File: src/rtl/key_pkg.sv
// ---------------------------------------------------------------------------
// key_pkg
// Shared definitions for the key event scheduler and its event queue.
//   KEY_N_DEFAULT : default number of buttons
//   key_cw(n)     : width of a key index for n keys (minimum 1 bit)
//   key_name_e    : index names of the five front-panel buttons
//   evt_kind_e    : value of the repeat flag in an event word
//   rpt_state_e   : auto-repeat tracker states
// Event word layout (CW+1 bits): {repeat, code[CW-1:0]}
// ---------------------------------------------------------------------------
package key_pkg;

  localparam int KEY_N_DEFAULT = 5;

  function automatic int key_cw(input int n);
    return (n <= 2) ? 1 : $clog2(n);
  endfunction

  typedef enum int unsigned {
    KEY_UP    = 0,
    KEY_DOWN  = 1,
    KEY_LEFT  = 2,
    KEY_RIGHT = 3,
    KEY_OK    = 4
  } key_name_e;

  typedef enum logic {
    EVT_PRESS  = 1'b0,
    EVT_REPEAT = 1'b1
  } evt_kind_e;

  typedef enum logic [1:0] {
    RPT_IDLE   = 2'd0,
    RPT_DELAY  = 2'd1,
    RPT_REPEAT = 2'd2
  } rpt_state_e;

endpackage

File: src/rtl/key_evt_fifo.sv
// ---------------------------------------------------------------------------
// key_evt_fifo
// Synchronous first-word-fall-through FIFO for key event words.
// A push is accepted when not full, or when full and a pop happens in the
// same cycle. A pop on an empty FIFO is ignored. The head word is presented
// combinationally and forced to zero while empty so the read port has a
// defined value straight out of reset.
// Ports:
//   clk, rst_n        clock, asynchronous active-low reset
//   push_i, push_data_i   write request and word
//   pop_i             consume the head word
//   rd_data_o         head word (zero when empty)
//   full_o, empty_o   occupancy flags
// ---------------------------------------------------------------------------
module key_evt_fifo #(
  parameter int WIDTH = 4,
  parameter int DEPTH = 4
) (
  input  logic             clk,
  input  logic             rst_n,
  input  logic             push_i,
  input  logic [WIDTH-1:0] push_data_i,
  input  logic             pop_i,
  output logic [WIDTH-1:0] rd_data_o,
  output logic             full_o,
  output logic             empty_o
);

  localparam int AW = (DEPTH <= 2) ? 1 : $clog2(DEPTH);

  logic [WIDTH-1:0] mem_q [DEPTH];
  logic [AW-1:0]    wr_ptr_q;
  logic [AW-1:0]    rd_ptr_q;
  logic [AW:0]      count_q;
  logic             push_eff;
  logic             pop_eff;

  assign full_o   = (count_q == (AW+1)'(DEPTH));
  assign empty_o  = (count_q == '0);
  assign pop_eff  = pop_i & ~empty_o;
  // A full FIFO still takes a word when the head leaves in the same cycle.
  assign push_eff = push_i & (~full_o | pop_eff);

  assign rd_data_o = empty_o ? '0 : mem_q[rd_ptr_q];

  always_ff @(posedge clk) begin
    if (push_eff) begin
      mem_q[wr_ptr_q] <= push_data_i;
    end
  end

  // DEPTH is a power of two, so the pointers wrap naturally.
  always_ff @(posedge clk or negedge rst_n) begin
    if (!rst_n) begin
      wr_ptr_q <= '0;
      rd_ptr_q <= '0;
      count_q  <= '0;
    end else begin
      if (push_eff) wr_ptr_q <= wr_ptr_q + 1'b1;
      if (pop_eff)  rd_ptr_q <= rd_ptr_q + 1'b1;
      case ({push_eff, pop_eff})
        2'b10:   count_q <= count_q + 1'b1;
        2'b01:   count_q <= count_q - 1'b1;
        default: count_q <= count_q;
      endcase
    end
  end

endmodule

File: src/rtl/key_event_scheduler.sv
// ---------------------------------------------------------------------------
// key_event_scheduler
// Collects one-cycle press pulses from the debouncer bank, remembers them in
// a per-key pending register, grants one pending key per cycle round-robin
// into a small FWFT event queue and presents key codes to the control FSM
// over a valid/ready handshake.
// Optional feature (macro KEY_REPEAT_EN): auto-repeat of the most recently
// granted genuine press while its key_held level stays high. Without the
// macro no repeat logic exists, evt_repeat is 0 and key_held is ignored.
// Ports:
//   clk, rst_n     clock, asynchronous active-low reset
//   key_pulse      one-cycle press pulse per key
//   key_held       debounced level per key (auto-repeat only)
//   evt_valid      an event is presented (queue non-empty)
//   evt_ready      consumer accepts the event on valid & ready
//   evt_code       key index of the presented event
//   evt_repeat     1 = auto-repeat event, 0 = genuine press
//   overflow       sticky flag: a press was lost
//   clr_overflow   synchronous clear of overflow (a new loss wins)
// ---------------------------------------------------------------------------
module key_event_scheduler
  import key_pkg::*;
#(
  parameter  int N_KEYS       = KEY_N_DEFAULT,
  parameter  int FIFO_DEPTH   = 4,
  parameter  int REPEAT_DELAY = 50_000_000,
  parameter  int REPEAT_RATE  = 10_000_000,
  localparam int CW           = key_cw(N_KEYS)
) (
  input  logic              clk,
  input  logic              rst_n,
  input  logic [N_KEYS-1:0] key_pulse,
  input  logic [N_KEYS-1:0] key_held,
  output logic              evt_valid,
  input  logic              evt_ready,
  output logic [CW-1:0]     evt_code,
  output logic              evt_repeat,
  output logic              overflow,
  input  logic              clr_overflow
);

  logic [N_KEYS-1:0] pending_q, pending_d;
  logic [N_KEYS-1:0] grant_vec;
  logic [N_KEYS-1:0] lost_vec;
  logic [CW-1:0]     rr_ptr_q, rr_ptr_d;
  logic              overflow_q, overflow_d;

  logic              grant_any;
  logic [CW-1:0]     grant_idx;
  logic              rep_push;
  logic [CW-1:0]     rep_code;

  logic              fifo_full;
  logic              fifo_empty;
  logic              fifo_pop;
  logic              fifo_accept;
  logic              fifo_push;
  logic [CW:0]       fifo_push_word;
  logic [CW:0]       fifo_rd_word;

  assign evt_valid   = ~fifo_empty;
  assign evt_code    = fifo_rd_word[CW-1:0];
  assign overflow    = overflow_q;
  assign fifo_pop    = evt_valid & evt_ready;
  assign fifo_accept = ~fifo_full | fifo_pop;

  // Round-robin search starting just after the last granted key.
  always_comb begin
    int            idx;
    logic [CW-1:0] cand;
    grant_any = 1'b0;
    grant_idx = '0;
    idx       = 0;
    cand      = '0;
    for (int k = 1; k <= N_KEYS; k++) begin
      idx = int'(rr_ptr_q) + k;
      if (idx >= N_KEYS) idx = idx - N_KEYS;
      cand = CW'(idx);
      if (!grant_any && fifo_accept && pending_q[cand]) begin
        grant_any = 1'b1;
        grant_idx = cand;
      end
    end
  end

  // A pulse arriving with the grant of the same key is a second press and
  // stays pending; a pulse on a pending key that is not granted is lost.
  for (genvar gi = 0; gi < N_KEYS; gi++) begin : g_pend
    assign grant_vec[gi] = grant_any & (grant_idx == CW'(gi));
    assign lost_vec[gi]  = key_pulse[gi] & pending_q[gi] & ~grant_vec[gi];
    assign pending_d[gi] = (pending_q[gi] & ~grant_vec[gi]) | key_pulse[gi];
  end

  assign rr_ptr_d   = grant_any ? grant_idx : rr_ptr_q;
  assign overflow_d = (|lost_vec) ? 1'b1 : (clr_overflow ? 1'b0 : overflow_q);

  always_ff @(posedge clk or negedge rst_n) begin
    if (!rst_n) begin
      pending_q  <= '0;
      rr_ptr_q   <= CW'(N_KEYS - 1);
      overflow_q <= 1'b0;
    end else begin
      pending_q  <= pending_d;
      rr_ptr_q   <= rr_ptr_d;
      overflow_q <= overflow_d;
    end
  end

  // Genuine presses always win the single push slot; a repeat only uses it
  // when no key was granted.
  assign fifo_push      = grant_any | rep_push;
  assign fifo_push_word = grant_any ? {EVT_PRESS, grant_idx} : {EVT_REPEAT, rep_code};

`ifdef KEY_REPEAT_EN
  localparam int CNT_MAX = (REPEAT_DELAY > REPEAT_RATE) ? REPEAT_DELAY : REPEAT_RATE;
  localparam int CNTW    = (CNT_MAX < 2) ? 1 : $clog2(CNT_MAX + 1);

  rpt_state_e      rpt_state_q;
  logic [CNTW-1:0] cnt_q;
  logic [CW-1:0]   trk_q;
  logic            rep_pend_q;

  assign rep_push   = rep_pend_q & ~grant_any & fifo_accept;
  assign rep_code   = trk_q;
  assign evt_repeat = fifo_rd_word[CW];

  always_ff @(posedge clk or negedge rst_n) begin
    if (!rst_n) begin
      rpt_state_q <= RPT_IDLE;
      cnt_q       <= '0;
      trk_q       <= '0;
      rep_pend_q  <= 1'b0;
    end else begin
      if (rep_push) rep_pend_q <= 1'b0;
      if (grant_any) begin
        // Retarget to the newest genuine press; a stale repeat is discarded.
        rpt_state_q <= RPT_DELAY;
        cnt_q       <= '0;
        trk_q       <= grant_idx;
        rep_pend_q  <= 1'b0;
      end else begin
        case (rpt_state_q)
          RPT_DELAY: begin
            if (!key_held[trk_q]) begin
              rpt_state_q <= RPT_IDLE;
              cnt_q       <= '0;
              rep_pend_q  <= 1'b0;
            end else if (cnt_q == CNTW'(REPEAT_DELAY - 1)) begin
              rep_pend_q  <= 1'b1;
              cnt_q       <= '0;
              rpt_state_q <= RPT_REPEAT;
            end else begin
              cnt_q <= cnt_q + 1'b1;
            end
          end
          RPT_REPEAT: begin
            if (!key_held[trk_q]) begin
              rpt_state_q <= RPT_IDLE;
              cnt_q       <= '0;
              rep_pend_q  <= 1'b0;
            end else if (cnt_q == CNTW'(REPEAT_RATE - 1)) begin
              // Setting while still set simply coalesces.
              rep_pend_q <= 1'b1;
              cnt_q      <= '0;
            end else begin
              cnt_q <= cnt_q + 1'b1;
            end
          end
          default: begin
            rpt_state_q <= RPT_IDLE;
            cnt_q       <= '0;
          end
        endcase
      end
    end
  end
`else
  localparam int UNUSED_RPT_CFG = REPEAT_DELAY + REPEAT_RATE;
  logic unused_rpt_sig;

  assign rep_push       = 1'b0;
  assign rep_code       = '0;
  assign evt_repeat     = 1'b0;
  assign unused_rpt_sig = ^{key_held, fifo_rd_word[CW]};
`endif

  key_evt_fifo #(
    .WIDTH (CW + 1),
    .DEPTH (FIFO_DEPTH)
  ) u_fifo (
    .clk         (clk),
    .rst_n       (rst_n),
    .push_i      (fifo_push),
    .push_data_i (fifo_push_word),
    .pop_i       (fifo_pop),
    .rd_data_o   (fifo_rd_word),
    .full_o      (fifo_full),
    .empty_o     (fifo_empty)
  );

endmodule

File: config.mk
export PLATFORM = asap7
export DESIGN_NAME = key_event_scheduler
export DESIGN_NICKNAME = d
export VERILOG_FILES = /design/src/rtl/key_pkg.sv /design/src/rtl/key_evt_fifo.sv /design/src/rtl/key_event_scheduler.sv
export SDC_FILE = /design/constraint.sdc
export NUM_CORES = 1
export LEC_CHECK = 0
export ABC_AREA = 1
export BUFFER_PORTS_ARGS = -buffer_cell BUFx2_ASAP7_75t_R
export CORE_AREA = 1 1 9.2 15.4
export CORNER = BC
export DETAILED_ROUTE_END_ITERATION = 8
export DIE_AREA = 0 0 10.2 16.4
export GPL_TIMING_DRIVEN = 0
export RECOVER_POWER = 100
export SLEW_MARGIN = 10
export SYNTH_ARGS = -nofsm -noshare
export SYNTH_HDL_FRONTEND = slang
export SYNTH_HIERARCHICAL = 1
export SYNTH_MINIMUM_KEEP_SIZE = 0
export SYNTH_SLANG_ARGS = --single-unit
File: constraint.sdc
# times in ps, capacitances in fF
create_clock -name clk -period 540 [get_ports clk]
set_input_delay 108 -clock clk [delete_from_list [all_inputs] [get_ports clk]]
set_output_delay 108 -clock clk [all_outputs]
set_load 1 [all_outputs]
==> results of run 1 <==
[state kept, by name, summed over array words and instances (netlist names)]
register and count:
u_fifo/mem_q 12, u_fifo/wr_ptr_q 2, rr_ptr_q 3, pending_q 5, overflow 1, u_fifo/rd_ptr_q 2
u_fifo/count_q 3
[layer usage]
metal	global-route usage (%)	vias up	wire [um]
M1	-	1033	-
M2	9.097	1353	214
M3	14.80	63	460
M4	0.8254	19	20
M5	2.106	0	28
M6	0	0	0
M7	0	-	0
[worst max-delay path, cell delays in order, from the launching register on]
cell         delay, ps
DFFASRHQNx1         54
BUFx4f              27
XNOR2x1             19
OAI21x1             25
INVx2               14
NAND2x1             17
NAND2x1              9
AOI21x1             18
AOI21x1             20
NAND3x1             30
NOR2x1              26
INVx1               14
INVx1               12
AOI21x1             30
NAND2x1             27
OR2x4               34
OAI21x1              9
[per-stage QoR]
stage	setup slack, ps	instances
after floorplan	180.9	329
after global placement	136.9	448
after global routing	124.1	452
after CTS	149.7	452
final	140.9	452
after detailed placement	139.4	448
[worst max-delay path by stage]
stage                                  from                  to  slack [ps]  depth (start not counted)
final                           rr_ptr_q[1]  u_fifo/mem_q[3][1]         141                         16
after global routing      u_fifo/count_q[0]  u_fifo/mem_q[3][0]         124                         13
after CTS                       rr_ptr_q[1]   u_fifo/count_q[0]         150                         16
after detailed placement          evt_ready  u_fifo/mem_q[1][2]         139                         13
after global placement            evt_ready  u_fifo/mem_q[2][2]         137                         13
after floorplan                   evt_ready   u_fifo/count_q[0]         181                         12
[area by class of cell]
| cell class | count | area [um2] | area share (%) |
|---|---|---|---|
| Clock inverter | 1 | 0.07290 | 0.1743 |
| Timing Repair Buffer | 13 | 0.9477 | 2.266 |
| Sequential cell | 28 | 9.564 | 22.87 |
| Tap cell | 106 | 3.091 | 7.389 |
| Tie cell | 17 | 0.7436 | 1.778 |
| Clock buffer | 3 | 0.3062 | 0.7320 |
| Buffer | 9 | 1.035 | 2.475 |
| Multi-Input combinational cell | 226 | 23.78 | 56.85 |
| Inverter | 49 | 2.289 | 5.472 |
==> results.sh, run 1 <==
export IMPL_start_util_pct=31.80
export IMPL_reg2reg_slack_ps=141
export IMPL_final_cell_mix="NAND2x1, INVx1, NOR2x1, OAI21x1"
export IMPL_io_pins=20
export IMPL_whs_ps=43.46
export IMPL_syn2layout_area_growth_pct=12.73
export IMPL_end_kind="flip-flop"
export IMPL_fin_tns_setup_ps=0
export IMPL_cts_made_buffers=3
export IMPL_postRouteAntennaNets=0
export IMPL_viasPerCell=5.460
export IMPL_routedWlPerCell_um=1.600
export IMPL_worstPathMaxFanout=10
export IMPL_timing_final_crit_share_pct=73.90
export IMPL_insertion_delay_ps=42
export IMPL_critPathKind="reg -> reg"
export IMPL_fill_cells=620
export IMPL_rsz0062_at_grt="no"
export IMPL_drtPass1Iterations=2
export IMPL_dpl_hpwl_um=624.1
export IMPL_min_path_type="reg -> reg"
export IMPL_tightest_slew_ps=57.77
export IMPL_grt_total_usage_pct=5.678
export IMPL_core_area_um2=116.7
export IMPL_cts_root_buf="BUFx4"
export IMPL_fmax_mhz=2506
export IMPL_drive_gt1_share_pct=21.97
export IMPL_slew_headroom_pct=81.95
export IMPL_gr_total_overflow=0
export IMPL_hold_viol=0
export IMPL_cts_tree="done"
export IMPL_finalClockSkew_ps=2.685
export IMPL_die_y_um=16.40
export IMPL_r2r_cells=16
export IMPL_synthCells=315
export IMPL_die_w_um=10.20
export IMPL_cts_resized=0
export IMPL_path_clk_slew_ps=23
export IMPL_wl_um=723
export IMPL_drc=0
export IMPL_drv_slew=0
export IMPL_syn_area_per_cell_um2=0.1178
export IMPL_min_from="u_fifo/mem_q[3][1]"
export IMPL_grt_start_max_net_pins=17
export IMPL_drt_iter0_markers=11
export IMPL_holdBufCountCts=0
export IMPL_grt_pass1_wl_um=1164
export IMPL_hold_depth=3
export IMPL_portBuffers=13
export IMPL_die_area_um2=167.3
export IMPL_maxCapViolCount=0
export IMPL_netlist_area_um2=37.11
export IMPL_fin_util_pct=35.85
export IMPL_gp_congestion=0.5465
export IMPL_clock_sinks=28
export IMPL_post_cts_setup_buffers=0
export IMPL_layout_min_cycle_time_ps=399.1
export IMPL_required_ps=574
export IMPL_vias=2468
export IMPL_rows=53
export IMPL_grt_pass1_vias=2481
export IMPL_yosysWarnings=33
export IMPL_finalInstanceArea_um2=41.83
export IMPL_timing_rr_end="u_fifo/mem_q[3][1]"
export IMPL_finalSetupViolCount=0
export IMPL_clk_path_buf_depth=2
export IMPL_placed_cell_area_um2=41.76
export IMPL_ctsHtreeMaxLevel=1
export IMPL_final_nets=361
export IMPL_arrival_ps=433
export IMPL_status="finished clean"
export IMPL_final_common_cell="NAND2x1"
export IMPL_crit_reg2reg_launch="rr_ptr_q[1]"
export IMPL_cp_start_kind="flip-flop"
export IMPL_diodes=0
export IMPL_hold_path_end="u_fifo/mem_q[3][1]"
Power of run 1 is not shown: default switching activity piles up to over one toggle a cycle in this logic, so the estimate is an artifact.
==> inputs of run 2 (changes only) <==
Settings changed: ABC_AREA 1 to 0, CORE_AREA 1 1 9.2 15.4 to 1 1 9.1 15.2, DIE_AREA 0 0 10.2 16.4 to 0 0 10.1 16.2.
Clock period 540 ps to 330 ps, I/O delays scaled along.
==> results.sh, run 2 <==
export IMPL_status="finished clean"
export IMPL_synthCells=284
export IMPL_cts_root_buf="BUFx4"
export IMPL_netlist_area_um2=36.04
export IMPL_rows=52
export IMPL_tightest_slew_ps=62.31
export IMPL_ctsHtreeMaxLevel=1
export IMPL_finalSetupViolCount=0
export IMPL_top_register="u_fifo/mem_q"
export IMPL_final_nets=352
export IMPL_core_area_um2=113.0
export IMPL_die_w_um=10.10
export IMPL_path_clk_slew_ps=23
export IMPL_gp_congestion=0.5249
export IMPL_grt_start_max_net_pins=17
export IMPL_grt_total_usage_pct=5.932
export IMPL_yosysWarnings=33
export IMPL_slew_headroom_pct=80.53
export IMPL_syn2layout_area_growth_pct=19.01
export IMPL_cp_start_kind="flip-flop"
export IMPL_grt_pass1_wl_um=1225
export IMPL_worstPathMaxFanout=9
export IMPL_clock_sinks=28
export IMPL_final_common_cell="NAND2x1"
export IMPL_finalInstanceArea_um2=42.89
export IMPL_whs_ps=25.62
export IMPL_drtPass1Iterations=4
export IMPL_grt_pass1_vias=2569
export IMPL_fin_util_pct=37.97
export IMPL_rsz0062_at_grt="no"
export IMPL_hold_viol=0
export IMPL_viasPerCell=6.079
export IMPL_gr_total_overflow=0
export IMPL_min_path_type="in -> async"
export IMPL_r2r_cells=15
export IMPL_timing_final_crit_share_pct=96.67
export IMPL_start_util_pct=31.91
export IMPL_syn_area_per_cell_um2=0.1269
export IMPL_insertion_delay_ps=43
export IMPL_cts_tree="done"
export IMPL_io_pins=20
export IMPL_drc=0
export IMPL_vias=2681
export IMPL_critPathKind="reg -> reg"
export IMPL_timing_rr_end="overflow"
export IMPL_maxCapViolCount=0
export IMPL_diodes=0
export IMPL_crit_reg2reg_launch="rr_ptr_q[0]"
export IMPL_fmax_mhz=3135
export IMPL_drv_slew=0
export IMPL_arrival_ps=360
export IMPL_reg2reg_slack_ps=11
export IMPL_required_ps=371
export IMPL_die_area_um2=163.6
export IMPL_dpl_hpwl_um=618.3
export IMPL_portBuffers=13
export IMPL_postRouteAntennaNets=0
export IMPL_drive_gt1_share_pct=45.99
export IMPL_layout_min_cycle_time_ps=319.0
export IMPL_end_kind="flip-flop"
export IMPL_wl_um=777
export IMPL_final_cell_mix="NAND2x1, BUFx2, INVx1, AO21x1, BUFx3"
export IMPL_cts_made_buffers=3
export IMPL_top_regs="u_fifo/mem_q x12, pending_q x5"
export IMPL_holdBufCountCts=0
export IMPL_largest_register_ffs=12
export IMPL_routedWlPerCell_um=1.762
export IMPL_die_y_um=16.20
export IMPL_clk_path_buf_depth=2
export IMPL_drt_iter0_markers=58
export IMPL_placed_cell_area_um2=40.71
export IMPL_finalClockSkew_ps=3.543
run 2: worst max-delay path by stage:
| stage | startpoint | to | depth (start not counted) |
|---|---|---|---|
| finish | rr_ptr_q[0] | overflow | 15 |
| global route | rr_ptr_q[0] | overflow | 13 |
| CTS | u_fifo/count_q[1] | u_fifo/mem_q[0][0] | 16 |
| detailed placement | u_fifo/count_q[0] | u_fifo/mem_q[0][0] | 15 |
| global placement | u_fifo/count_q[0] | u_fifo/mem_q[0][0] | 15 |
| floorplan | u_fifo/count_q[0] | u_fifo/mem_q[0][0] | 15 |
run 2: worst max-delay path: stages (launching register included):
cell and delay (ps):
DFFASRHQNx1 46, BUFx6f 18, BUFx3 15, NOR2x1 9
AO32x1 26, AOI21x1 12, BUFx3 17, AOI21x1 10
BUFx6f 16, OA211x2 26, AO32x2 32, NOR3x2 15
INVx4 10, AO21x1 19, AO32x1 24, AO211x2 17
run 2: metrics by stage:
| step | worst slack (ps) | instances | setup TNS, ps |
|---|---|---|---|
| CTS | -1.677 | 437 | -3.574 |
| finish | 10.98 | 441 | 0 |
| global placement | -27.42 | 415 | -356.6 |
| floorplan | -4.988 | 298 | -25.22 |
| detailed placement | -29.92 | 415 | -392.6 |
| global route | 1.772 | 441 | 0 |
run 2: final cells by class:
cell class	instances	area, um2
fill	597	70.07
multi-input combinational	201	22.10
sequential	28	9.564
timing repair buffer	38	3.135
tap	104	3.033
buffer	20	2.479
inverter	29	1.458
tie	17	0.7436
clock buffer	3	0.3062
clock inverter	1	0.07290
run 2: timing repair:
| action | 4_1_cts | 5_1_grt |
|---|---|---|
| endpoints found under the hold margin | 0 | 0 |
| endpoints found under the setup margin | 20 | 17 |
| gates cloned | 1 | 0 |
| resized for setup | 2 | 7 |
| pin swaps | 8 | 14 |
| setup buffers | 17 | 7 |
run 2: layer usage:
layer,GRT usage (%),wire length [um],vias up
M7,0,0,-
M6,0,0,0
M5,2.109,22,0
M4,0.2784,16,14
M3,15.66,492,69
M2,9.773,246,1519
M1,-,-,1079
Power of run 2 is left out for the same reason.
==> inputs of run 3 (changes only) <==
Settings changed: CTS_BUF_LIST from default to BUFx8_ASAP7_75t_R.
==> results.sh, run 3 (synthesized netlist as in run 2, its figures left out) <==
export IMPL_status="finished clean"
export IMPL_die_area_um2=163.6
export IMPL_layout_min_cycle_time_ps=325.1
export IMPL_gp_congestion=0.5249
export IMPL_io_pins=20
export IMPL_drtPass1Iterations=4
export IMPL_hold_viol=0
export IMPL_syn2layout_area_growth_pct=20.23
export IMPL_ctsHtreeMaxLevel=1
export IMPL_required_ps=363
export IMPL_postRouteAntennaNets=0
export IMPL_grt_pass1_wl_um=1222
export IMPL_final_common_cell="NAND2x1"
export IMPL_final_nets=350
export IMPL_drv_slew=0
export IMPL_diodes=0
export IMPL_r2r_cells=13
export IMPL_path_clk_slew_ps=15
export IMPL_die_y_um=16.20
export IMPL_top_regs="u_fifo/mem_q x12, pending_q x5"
export IMPL_wl_m2_um=245
export IMPL_crit_chain="BUFx6f -> BUFx12f -> AND2x4 -> AO21x1 -> AO221x2 -> AO221x2 -> OA211x2 -> AO32x2 -> NOR3x2 -> INVx4 -> AO21x1 -> AO32x1 -> AO211x2"
export IMPL_grt_pass1_vias=2549
export IMPL_clock_sinks=28
export IMPL_routedWlPerCell_um=1.770
export IMPL_grt_total_usage_pct=5.914
export IMPL_grt_start_max_net_pins=17
export IMPL_drive_gt1_share_pct=46.57
export IMPL_dpl_cell_count=415
export IMPL_m3_length_um=493
export IMPL_tightest_slew_ps=62.89
export IMPL_die_w_um=10.10
export IMPL_highest_layer="M5"
export IMPL_finalSetupViolCount=0
export IMPL_rows=52
export IMPL_rsz0062_at_grt="yes"
export IMPL_viasPerCell=6.041
export IMPL_arrival_ps=358
export IMPL_worstPathMaxFanout=7
export IMPL_vias=2652
export IMPL_drc=0
export IMPL_cp_start_kind="flip-flop"
export IMPL_insertion_delay_ps=37
export IMPL_start_util_pct=31.91
export IMPL_cts_root_buf="BUFx8"
export IMPL_cts_tree="done"
export IMPL_drt_iter0_markers=63
export IMPL_slew_headroom_pct=80.35
export IMPL_portBuffers=13
export IMPL_final_cell_mix="NAND2x1, AO21x1, INVx1, BUFx3, BUFx2"
export IMPL_dr_wl_m4_um=15
export IMPL_maxCapViolCount=0
export IMPL_min_path_type="in -> async"
export IMPL_critPathMaxStageDelay_ps=44
export IMPL_timing_final_crit_share_pct=98.51
export IMPL_clk_path_buf_depth=2
export IMPL_top_register="u_fifo/mem_q"
export IMPL_core_area_um2=113.0
export IMPL_instances_no_fill=439
export IMPL_dpl_hpwl_um=618.3
export IMPL_end_kind="flip-flop"
export IMPL_critPathKind="reg -> reg"
export IMPL_finalClockSkew_ps=2.719
export IMPL_fmax_mhz=3076
export IMPL_cts_made_buffers=3
export IMPL_largest_register_ffs=12
export IMPL_gr_total_overflow=0
export IMPL_cpMaxStageDelayCell="DFFASRHQNx1"
export IMPL_wl_um=777
## run 3: changes by cell type in the layout (fill, tap and decap cells not counted)
cell | before | now
AND2x2 | 16 | 15
AND2x4 | 1 | 2
AND3x1 | 14 | 12
AND3x2 | 2 | 3
AND3x4 | 0 | 1
BUFx12f | 1 | 2
BUFx2 | 24 | 20
BUFx3 | 21 | 22
BUFx4 | 4 | 2
BUFx6f | 7 | 6
BUFx8 | 3 | 6
INVx1 | 23 | 22
INVx2 | 2 | 3
## run 3: final cells by class
class,instances,area (um2)
repair buffers,35,2.916
well taps,104,3.033
tie cells,17,0.7436
plain buffers,21,2.712
fillers,591,69.63
clock inverters,1,0.07290
inverters,29,1.473
clock buffers,3,0.5249
multi-input cells,201,22.29
flip-flops and latches,28,9.564
## run 3: final timing paths
path / startpoint / to / slack (ps)
worst max-delay path: rr_ptr_q[0] / overflow / 5
worst min-delay path: rst_n / u_fifo/count_q[1] / 34
worst max register to register: rr_ptr_q[0] / overflow / 5
worst min register to register: u_fifo/mem_q[2][0] / u_fifo/mem_q[2][0] / 46
max in group asynchronous: rst_n / rr_ptr_q[2] / 262
min in group clk: key_pulse[4] / pending_q[4] / 40
## run 3: repair_timing
action,in CTS,in global routing
setup buffers,15,7
endpoints found under the hold margin,0,0
resized for setup,2,9
hold buffers,0,0
endpoints found under the setup margin,20,17
pin swaps,8,13
## run 3: layer usage
| metal | track usage, % | up-vias |
|---|---|---|
| M1 | - | 1075 |
| M2 | 9.773 | 1501 |
| M3 | 15.53 | 63 |
| M4 | 0.2784 | 13 |
| M5 | 2.184 | 0 |
| M6 | 0 | 0 |
| M7 | 0 | - |
## run 3: stage by stage
step,instance area (um2),setup WS (ps),TNS (ps),hold slack [ps],util [%]
4_1_cts,42.70,-0.6750,-0.6750,34.45,37.80
5_1_grt,43.33,-1.870,-1.870,34.38,38.36
2_1_floorplan,36.73,-4.988,-25.22,40.21,-
3_3_place_gp,40.71,-27.42,-356.6,45.44,36.04
6_report,43.33,4.902,0,33.66,38.36
3_5_place_dp,40.71,-29.92,-392.6,45.25,36.04
## run 3: worst max-delay path, delay by kind of cell (launching register included)
kind / cells / cell delay [ps]
AND/OR/NAND/NOR: 2 / 27
AO/OA/AOI/OAI: 8 / 199
buffers and inverters: 3 / 45
flip-flops: 1 / 44
Power of run 3 is left out for the same reason.
